`src/rtl/uart_tx_fifo.sv`:
```
// uart_tx_fifo: byte FIFO in front of a UART transmitter. Bytes are released one at a
// time through a one-cycle enable pulse, only after the previous frame has fully drained.
module uart_tx_fifo #(
    parameter int DEPTH = 16
) (
    input  logic                   clk,
    input  logic                   resetn,
    input  logic                   s_valid_i,
    input  logic [7:0]             s_data_i,
    output logic                   s_ready_o,
    output logic                   tx_e_o,
    output logic [7:0]             tx_d_o,
    input  logic                   tx_busy_i,
    output logic [$clog2(DEPTH):0] count_o,
    output logic                   empty_o,
    output logic                   full_o
);
    localparam int AW = $clog2(DEPTH);

    typedef enum logic [1:0] {
        IDLE  = 2'd0,
        SEND  = 2'd1,
        ACK   = 2'd2,
        DRAIN = 2'd3
    } state_t;

    state_t      state, state_nxt;
    logic [7:0]  mem [DEPTH];
    logic [AW:0] wr_ptr, rd_ptr;
    logic        push, pop;

    // Flags depend only on registered pointers, never on s_valid_i.
    assign count_o   = wr_ptr - rd_ptr;
    assign empty_o   = (count_o == '0);
    assign full_o    = (count_o == (AW+1)'(DEPTH));
    assign s_ready_o = !full_o;
    assign push      = s_valid_i && s_ready_o;

    assign tx_e_o    = (state == SEND);

    always_ff @(posedge clk) begin
        if (push)
            mem[wr_ptr[AW-1:0]] <= s_data_i;
    end

    always_ff @(posedge clk) begin
        if (!resetn) begin
            wr_ptr <= '0;
            rd_ptr <= '0;
        end else begin
            if (push)
                wr_ptr <= wr_ptr + (AW+1)'(1);
            if (pop)
                rd_ptr <= rd_ptr + (AW+1)'(1);
        end
    end

    // Held from pop to next pop, so the transmitter sees a stable byte for the whole frame.
    always_ff @(posedge clk) begin
        if (!resetn)
            tx_d_o <= 8'h00;
        else if (pop)
            tx_d_o <= mem[rd_ptr[AW-1:0]];
    end

    always_ff @(posedge clk) begin
        if (!resetn)
            state <= IDLE;
        else
            state <= state_nxt;
    end

    // ACK waits for busy to rise so a slow-to-respond transmitter cannot get a second pulse.
    always_comb begin
        state_nxt = state;
        pop       = 1'b0;
        case (state)
            IDLE: begin
                if (!empty_o && !tx_busy_i) begin
                    pop       = 1'b1;
                    state_nxt = SEND;
                end
            end
            SEND:  state_nxt = ACK;
            ACK:   if (tx_busy_i) state_nxt = DRAIN;
            DRAIN: if (!tx_busy_i) state_nxt = IDLE;
            default: state_nxt = IDLE;
        endcase
    end
endmodule
```
`config.mk`:
```
export PLATFORM = asap7
export DESIGN_NAME = uart_tx_fifo
export DESIGN_NICKNAME = d
export VERILOG_FILES = /design/src/rtl/uart_tx_fifo.sv
export SDC_FILE = /design/constraint.sdc
export NUM_CORES = 1
export LEC_CHECK = 0
export ABC_AREA = 0
export BUFFER_PORTS_ARGS = -buffer_cell BUFx4_ASAP7_75t_R
export CORE_MARGIN = 1
export CORE_UTILIZATION = 41
export CORNER = BC
export DETAILED_ROUTE_END_ITERATION = 16
export GPL_ROUTABILITY_DRIVEN = 0
export PLACE_DENSITY = 0.7
export SETUP_SLACK_MARGIN = 5.0
export SYNTH_ARGS = -nofsm -noshare
export SYNTH_HDL_FRONTEND = slang
export SYNTH_SLANG_ARGS = --single-unit
export TNS_END_PERCENT = 10
```
`constraint.sdc`:
```
# times in ps, capacitances in fF
create_clock -name clk -period 1006 [get_ports clk]
set_clock_uncertainty 20 [all_clocks]
set_input_delay 50.3 -clock clk [delete_from_list [all_inputs] [get_ports clk]]
set_output_delay 50.3 -clock clk [all_outputs]
set_load 1 [all_outputs]
```
* Yosys cells after proc, flatten, opt, wreduce, memory -nomap -nowiden
Memory sizes are Yosys's and may differ from the RTL's. A register that Yosys moved wholly into a read port is not among the register bits.
Cells that the tools add are included.
** Word-level totals
- Bits in registers :: 12
- RAM bits :: 128
- Input bits :: 12
- Output and inout bits :: 17
- Word-level logic and storage cells :: 31
- Memories kept :: 1
** Cells by class
- $add $sub $neg :: 3
- Equality and inequality tests :: 7
- Multiplexer cells :: 8
- Reduce and logical (&&, ||, !) cells :: 9
** Memories
- mem :: depth 16, bits a word 8, rd ports 1, clocked after Yosys merged registers in 1, write ports 1, line 28 : logic [7:0] mem [DEPTH];
** Operators by type and width (count)
- adder 5 x 1 -> 5 bit, second input constant :: 2
- case mux 2 bit (4 select lines) :: 1
- 2-to-1 mux 2 bit :: 3
- != test 2 bit, second input constant :: 3
- == test 5 bit, second input constant :: 1
- logical NOT 5 bit :: 1
- subtractor 5 bit :: 1
- == test 2 bit, second input constant :: 2
- logical NOT 1 bit :: 4
- 2-to-1 mux 1 bit :: 4
- AND reduction 3 bit :: 1
- == test 2 x 1 -> 1 bit, second input constant :: 1
- logical AND 1 bit :: 2
- logical NOT 2 bit :: 1

* Logic depth before layout (Yosys ltp)
Gate-level depths: netlist of run 1.
- Word-level depth :: 6
- Gate-level depth with buffers :: 16
- Depth with buffers taken out :: 11

* Worst setup path after synthesis of run 1
Ideal clock, no wire load.
- Kind :: register to register
- Start point :: register rd_ptr[0]
- End point :: memory mem[9][5]
- Library setup time :: 15.1 ps
- Arrival time :: 326.7 ps
- Data required time :: 970.9 ps
- Setup slack :: 644.3 ps
- Cell stages (with the launch flop) :: 17
- Path buffers :: 5
- Period minus slack after synthesis :: 361.7 ps
- Cell sequence :: DFFHQNx1 -> BUFx3 -> INVx1 -> BUFx2 -> AND2x2 -> FAx1 -> INVx1 -> MAJx2 -> MAJx2 -> XOR2x2 -> INVx1 -> BUFx3 -> AO21x1 -> BUFx3 -> BUFx3 -> NAND2x1 -> OA21x2
** On the way
- Word-level cells in the longest chain between the ends :: 6
** RTL lines
- start: declaration :: line 29 : logic [AW:0] wr_ptr, rd_ptr;
- start signal: assignment :: line 54 : rd_ptr <= rd_ptr + (AW+1)'(1);
- subtractor 5 bit :: line 33 : assign count_o = wr_ptr - rd_ptr;
- via count_o[4] :: line 14 : output logic [$clog2(DEPTH):0] count_o,
- == test 5 bit :: line 35 : assign full_o = (count_o == (AW+1)'(DEPTH));
- logical NOT 1 bit :: line 36 : assign s_ready_o = !full_o;
- logical AND 1 bit :: line 37 : assign push = s_valid_i && s_ready_o;
- 2-to-1 mux 1 bit :: line 42 : if (push)
- 2-to-1 mux 1 bit (not written as such) :: line 43 : mem[wr_ptr[AW-1:0]] <= s_data_i;
- end: declaration :: line 28
The timed path passes the listed nets, and every way through them passes these cells.

* Final worst setup path of run 1
- Start point :: register rd_ptr[2]
- End point :: memory mem[3][3]
** On the way
- Word-level cells in the longest chain between the ends :: 6
** RTL lines (line)
- subtractor 5 bit :: 33
- == test 5 bit :: 35
- logical NOT 1 bit :: 36
- logical AND 1 bit :: 37
- 2-to-1 mux 1 bit :: 42
- 2-to-1 mux 1 bit (not written as such) :: 43
Every way passes these cells.

==> summary.txt, run 1 <==
Detailed routing
  • Total M3 wirelength after detailed routing: between 1000 and 1500 um
  • Routed wirelength normalized by instance count: about 2.2 um
  • DR pass1 iterations: 4
  • M4 routed WL: 207 um
  • Via count: 7,354
  • Via-per-instance ratio: 7.43
  • # DRC: 0
  • Total wire length after detailed routing: 2180 um
  • Starting DRC count in detailed routing: 290
  • Sum of routed wire segments on M2: ~910 um
  • ANT nets after route: 0

Timing
  • Total Neg Setup Slack: 0 ps
  • Final hold vios: 0
  • Final worst-path cycle share: 52.6%
  • Number of max-slew violations in the final report: 0
  • Worst Hold Slack: just over 3 ps
  • Maximum operating frequency: 1.89 GHz
  • Crit path setup slack, layout: 477 ps
  • Actual transition at the worst max-transition pin: 217 ps
  • Endpoints failing setup: 0
  • Setup repair after global routing missed its margin: no
  • Min cycle time layout: around 530 ps
  • Max-slew headroom at the worst pin: approximately 32%

Synth
  • Number of cells produced by synthesis: a little under 900
  • Flops & latches, synth: about 150
  • Share of the yosys chip area belonging to registers: roughly 40%
  • Combinational family with the most area after synthesis: compound AO/OA/AOI/OAI gates
  • Synthesized area: about 110 sq um
  • Post-synthesis cell type count: 29
  • Average cell area after synthesis: 0.122 sq um
  • Share of the synthesized netlist area taken by xor and xnor gates: 1.36%
  • Adder and majority cell fraction of the synthesized area: 0.440%
  • Synthesized Nets: approximately 890
  • Predominant post-synthesis flop cell: DFFHQNx1
  • Complex-gate fraction of the synthesized area: 24.1%
  • Share of synthesized registers carrying an async set or reset: 0%
  • Area share of and/or/nand/nor cells after synthesis: 23.1%
  • Synth Warn #: 1

Final layout
  • Net count of the finished layout: 872
  • Filler Cell Count: 1,271
  • Antenna diodes: 0
  • Non-filler cells, final: 990
  • Ratio of cells with drive above 1 in the final layout: 29.4%
  • Post-Route Utilization: 44.3%
  • Post-synthesis to final-layout area growth: 6.55%

GRT
  • Residual overflow from global routing: 0
  • Global Route Usage Sum: 8.15%
  • Vias in the first global route: 6,266
  • Wire length of the first global-routing pass: 3350 um
  • Maximum number of pins on one net before global-route repair: 63

Hold path
  • Worst hold path type: input pin to flip-flop
  • Cell count of the worst hold path: 3
  • Terminating pin of the worst hold path: wr_ptr[0]
  • Hold path startpoint: s_valid_i

Placement
  • Pre-CTS worst setup slack: 476 ps
  • Number of buffer cells added on primary ports: 28
  • Instance count after placement with tap cells included: between 900 and 1k
  • Post-DP HPWL: 1410 um

Floorplan
  • Cell Rows: 59
  • I/O pin total: 29
  • Chip Height: about 18 um
  • CORE AREA: 255 sq um
  • Initial cell density of the core: around two fifths
  • Overall die area: 327 sq um
  • Die span in x: 18.1 um

Clock tree
  • Clock insertion delay at the later pin of the skew report: 65 ps
  • Clock root buffer master: BUFx4
  • Clock tree from TritonCTS: done
  • Number of post-CTS setup repair buffers: 0
  • Clock-pin slew on the worst setup and hold paths: 14 ps
  • Number of clock buffers inserted by TritonCTS: 17
  • H-tree depth: 4
  • Number of sinks handled by clock tree synthesis: 148
  • PostCTS Resize Cnt: 0
  • Clk buf depth: 2
  • Hold-fix buffer count after cts: 6

Setup path
  • Register-to-register path setup slack: 477 ps
  • Required time at the endpoint of the critical path: 1040 ps
  • CP Capture Type: flip-flop
  • Path type of the worst setup path: flip-flop to flip-flop
  • Reg2Reg Launch Point: rd_ptr[2]
  • CP Max Fanout: between 60 and 70
  • Critical Path Start Type: flip-flop
  • Reg2reg end: mem[3][3]
  • Worst EP arrival: roughly 560 ps
  • Depth of the most critical reg-to-reg path: 8

Flow run
  • Total of max-cap violations: 0

Status
  • Outcome: completed

Power and ir drop
  • Static leakage: 0.0757 uW
  • Power per cell area: 7360 nW/um^2
  • Worst-case vdd ir drop: 0.00383 V
## cell families after synthesis
family / count (synthesis)
buffers and inverters: 195
flip-flops: 148
AND/OR/NAND/NOR: 275
AO/OA/AOI/OAI: 242
adder cells (fa/ha/maj): 3
XOR/XNOR: 9
## placed cells by master, fill, tap and decap left out, types with 2 or more instances in the layout
| cell | count |
|---|---|
| NAND2x1 | 140 |
| DFFHQNx1 | 147 |
| OR2x2 | 5 |
| BUFx4 | 29 |
| XNOR2x2 | 5 |
| OR3x1 | 22 |
| MAJx2 | 2 |
| OR4x1 | 11 |
| OAI21x1 | 5 |
| INVx5 | 2 |
| AND2x2 | 9 |
| BUFx10 | 16 |
| AOI211x1 | 2 |
| INVx3 | 8 |
| BUFx3 | 3 |
| NOR2x1 | 4 |
| AOI21x1 | 2 |
| OA211x2 | 68 |
| AND4x1 | 14 |
| XOR2x2 | 4 |
| BUFx2 | 10 |
| AND3x1 | 69 |
| INVx1 | 120 |
| OA21x2 | 75 |
| OA33x2 | 8 |
| INVx2 | 2 |
| AO21x1 | 78 |
## stage by stage
| stage | area (sq um) | total power, uW |
|---|---|---|
| 6_report | 113 | 833 |
| 5_1_grt | 113 | 856 |
| 4_1_cts | 113 | 832 |
| 3_5_place_dp | 107 | 621 |
| 3_3_place_gp | 107 | 620 |
| 2_1_floorplan | 106 | 576 |
## registers in the layout, summed over array words and instances (netlist names)
signal and count:
mem 128, tx_d_o 8, rd_ptr 5, wr_ptr 5
state 2
## per-layer routing
metal	vias to the layer above	track usage, %	part of all wire, %
M7	-	0	0
M5	0	1.53	1.5
M1	2892	-	-
M6	0	0	0
M4	31	2.29	9.5
M3	427	15.8	47
M2	4004	20.2	42
## power by group
group	internal, uW	leakage [uW]	switching (uW)
registers	299	0.0222	30.4
logic	157	0.0489	130
clock network	118	0.00463	98.4
## area by class of cell
type / instances / area (sq um) / area share, %
clock buffer: 19 / 3.92 / 3.47
clock inverter: 13 / 1.37 / 1.21
inverter: 122 / 5.37 / 4.75
multi-input combinational: 529 / 51.9 / 45.9
sequential: 148 / 43.2 / 38.2
tap: 118 / 3.44 / 3.04
timing repair buffer: 41 / 3.85 / 3.40
## cells in the mapped netlist, drive strengths merged (9+ instances only)
| master | instances | share of area [%] |
|---|---|---|
| OA211 | 68 | 7.5 |
| DFFHQN | 148 | 41 |
| OR4 | 11 | 1.1 |
| AND3 | 69 | 5.7 |
| OR3 | 22 | 1.8 |
| OA21 | 75 | 7.2 |
| BUF | 73 | 5.3 |
| AND4 | 14 | 1.3 |
| NAND2 | 140 | 12 |
| INV | 122 | 5.1 |
| AO21 | 78 | 6.4 |
| AND2 | 9 | 0.74 |
## how the worst max path moves through the flow
stage | endpoint | slack, ps | start | cells past startpoint
CTS | mem[3][0] | 481 | rd_ptr[2] | 8
finish | mem[3][3] | 477 | rd_ptr[2] | 8
detailed placement | mem[3][0] | 476 | rd_ptr[2] | 8
floorplan | mem[9][5] | 644 | rd_ptr[0] | 16
global route | mem[3][3] | 450 | rd_ptr[2] | 8
global placement | mem[3][6] | 481 | rd_ptr[2] | 8
## worst max-delay path, stage by stage, from the launching register on
cell	delay [ps]
DFFHQNx2	108
INVx1	57
MAJx2	37
MAJx2	20
XOR2x2	23
INVx1	34
AOI211x1	107
NAND2x1	71
AO21x1	23
Power figures use the tool's default switching activity.
==> inputs of run 2 (changes only) <==
Settings changed: PLACE_DENSITY 0.7 to 0.72.
Clock period 1006 ps to 439 ps, I/O delays scaled along.
==> run 2 against run 1 <==
Against the previous run:
- combinational power up 140%
- sequential power up 130%
- register-to-register slack got worse by 410 ps
- final cell count increased by 2.7%
- total power grew 140%
- clock-buffer cell count up 4
- first-iteration DRC count is 6.2% lower
- core utilization rose by 1.2 points
- worst setup slack got worse by 420 ps
- non-clock buffer count up 27
- via count up 0.37%
==> summary.txt, run 2 (synthesized netlist as in run 1, its figures left out) <==
GRT
  • Wire length of the first global-routing pass: 3320 um (was 3350 um)
  • Residual overflow from global routing: 0 (unchanged)
  • Vias in the first global route: 6,358 (was 6,266)
  • Global Route Usage Sum: 8.03% (was 8.15%)
  • Maximum number of pins on one net before global-route repair: 62 (was 63)

Floorplan
  • Die span in x: 18.1 um (unchanged)
  • CORE AREA: 255 sq um (unchanged)
  • Overall die area: 327 sq um (unchanged)
  • Initial cell density of the core: 41.5% (unchanged)
  • Chip Height: 18.1 um (unchanged)
  • Cell Rows: 59 (unchanged)
  • I/O pin total: 29 (unchanged)

Final layout
  • Max reg flops: 128 (unchanged)
  • Antenna diodes: 0 (unchanged)
  • Filler Cell Count: 1,191 (was 1,271)
  • Top library cells by usage in the layout, fill and taps aside: DFFHQNx1 (147), NAND2x1 (140), INVx1 (120), AO21x1 (78), OA21x2 (75) (unchanged)
  • Post-synthesis to final-layout area growth: 9.38% (was 6.55%)
  • Net count of the finished layout: 899 (was 872)
  • Ratio of cells with drive above 1 in the final layout: 31.5% (was 29.4%)
  • Leading cell type in the layout, fill and taps excluded: DFFHQNx1 (unchanged)
  • Non-filler cells, final: 1,017 (was 990)

Detailed routing
  • Routed wirelength normalized by instance count: 2.09 um (was 2.20 um)
  • Via-per-instance ratio: 7.26 (was 7.43)
  • Via count: 7,381 (was 7,354)
  • Starting DRC count in detailed routing: 272 (was 290)
  • ANT nets after route: 0 (unchanged)
  • DR pass1 iterations: 4 (unchanged)
  • Total wire length after detailed routing: 2130 um (was 2180 um)
  • # DRC: 0 (unchanged)

Setup path
  • CP Capture Type: primary output (was flip-flop)
  • CP Max Fanout: 14 (was 62)
  • Critical Path Start Type: flip-flop (unchanged)
  • Path type of the worst setup path: flip-flop to primary output (was flip-flop to flip-flop)
  • Worst EP arrival: 342 ps (was 563 ps)
  • Required time at the endpoint of the critical path: 397 ps (was 1040 ps)

Timing
  • Final hold vios: 0 (unchanged)
  • Maximum operating frequency: 2.60 GHz
  • Total Neg Setup Slack: 0 ps (unchanged)
  • Min cycle time layout: just under 400 ps
  • Actual transition at the worst max-transition pin: 160 ps (was 217 ps)
  • Crit path setup slack, layout: 54.6 ps (was 477 ps)
  • Endpoints failing setup: 0 (unchanged)
  • Number of max-slew violations in the final report: 0 (unchanged)
  • Setup repair after global routing missed its margin: no (unchanged)
  • Final worst-path cycle share: 87.6%
  • Max-slew headroom at the worst pin: 50.1% (was 32.0%)

Clock tree
  • Hold-fix buffer count after cts: 32 (was 6)
  • Number of clock buffers inserted by TritonCTS: 17 (unchanged)
  • Clock insertion delay at the later pin of the skew report: 63 ps (was 65 ps)
  • Number of post-CTS setup repair buffers: 0 (unchanged)
  • Clk buf depth: 2 (unchanged)
  • PostCTS Resize Cnt: 0 (unchanged)
  • Clock-pin slew on the worst setup and hold paths: 13 ps (was 14 ps)
  • H-tree depth: 4 (unchanged)
  • Clock tree from TritonCTS: done (unchanged)
  • Clock root buffer master: BUFx4 (unchanged)
  • Number of sinks handled by clock tree synthesis: 148 (unchanged)

Placement
  • Post-DP HPWL: 1370 um (was 1410 um)
  • Pre-CTS worst setup slack: 68.4 ps (was 476 ps)
  • Instance count after placement with tap cells included: 953 (was 948)
  • Number of buffer cells added on primary ports: 28 (unchanged)

Status
  • Outcome: completed (unchanged)

Power and ir drop
  • Static leakage: 0.0783 uW (was 0.0757 uW)
  • Power per cell area: 17,200 nW/um^2 (was 7360 nW/um^2)
  • Worst-case vdd ir drop: 0.00973 V (was 0.00383 V)

Flow run
  • Total of max-cap violations: 0 (unchanged)

Hold path
  • Worst hold path type: input pin to flip-flop (unchanged)
run 2: final timing paths:
kind / start / to / slack (ps) / cells past startpoint
worst min register to register: mem[14][1] / mem[14][1] / 25 / 2
worst max-delay path: wr_ptr[1] / full_o / 55 / 9
worst min-delay path: s_data_i[4] / mem[9][4] / 2 / 4
worst max register to register: wr_ptr[1] / mem[14][6] / 64 / 10
run 2: cell type report:
cell class | instances | area, sq um | area share (%)
Clock buffer | 23 | 5.15 | 4.43
Clock inverter | 9 | 1.11 | 0.955
Tap cell | 118 | 3.44 | 2.96
Multi-Input combinational cell | 529 | 51.9 | 44.8
Sequential cell | 148 | 43.2 | 37.2
Inverter | 122 | 5.37 | 4.62
Timing Repair Buffer | 68 | 5.89 | 5.07
run 2: worst max-delay path: stages, from the launching register on:
cell and delay [ps]:
DFFHQNx1 70, FAx1 35, INVx1 12, MAJx2 22
MAJx2 20, XOR2x2 28, INVx1 31, NAND2x1 30
INVx1 8, BUFx4 19
run 2: report_power, final:
part           internal [uW]  total, uW  switching, uW  leakage [uW]
Combinational            368        677            309        0.0505
Sequential               685        748           63.6        0.0222
Clock                    347        572            225       0.00569
run 2: per-stage QoR:
stage               power (uW)  hold slack [ps]  area, sq um  util [%]
global placement          1420             24.2          107      42.1
CTS                       2000             2.61          116      45.4
detailed placement        1430             24.5          107      42.1
finish                    2000             2.49          116      45.4
floorplan                 1320             13.2          106         -
global route              2050             1.48          116      45.4
run 2: metal layers:
layer  track usage (%)  vias to the layer above  wire (um)
M7                   0                        -          0
M6                   0                        0          0
M5                2.10                        0         49
M4                1.95                       38        217
M3                15.2                      395        995
M2                20.1                     4001        865
M1                   -                     2947          -
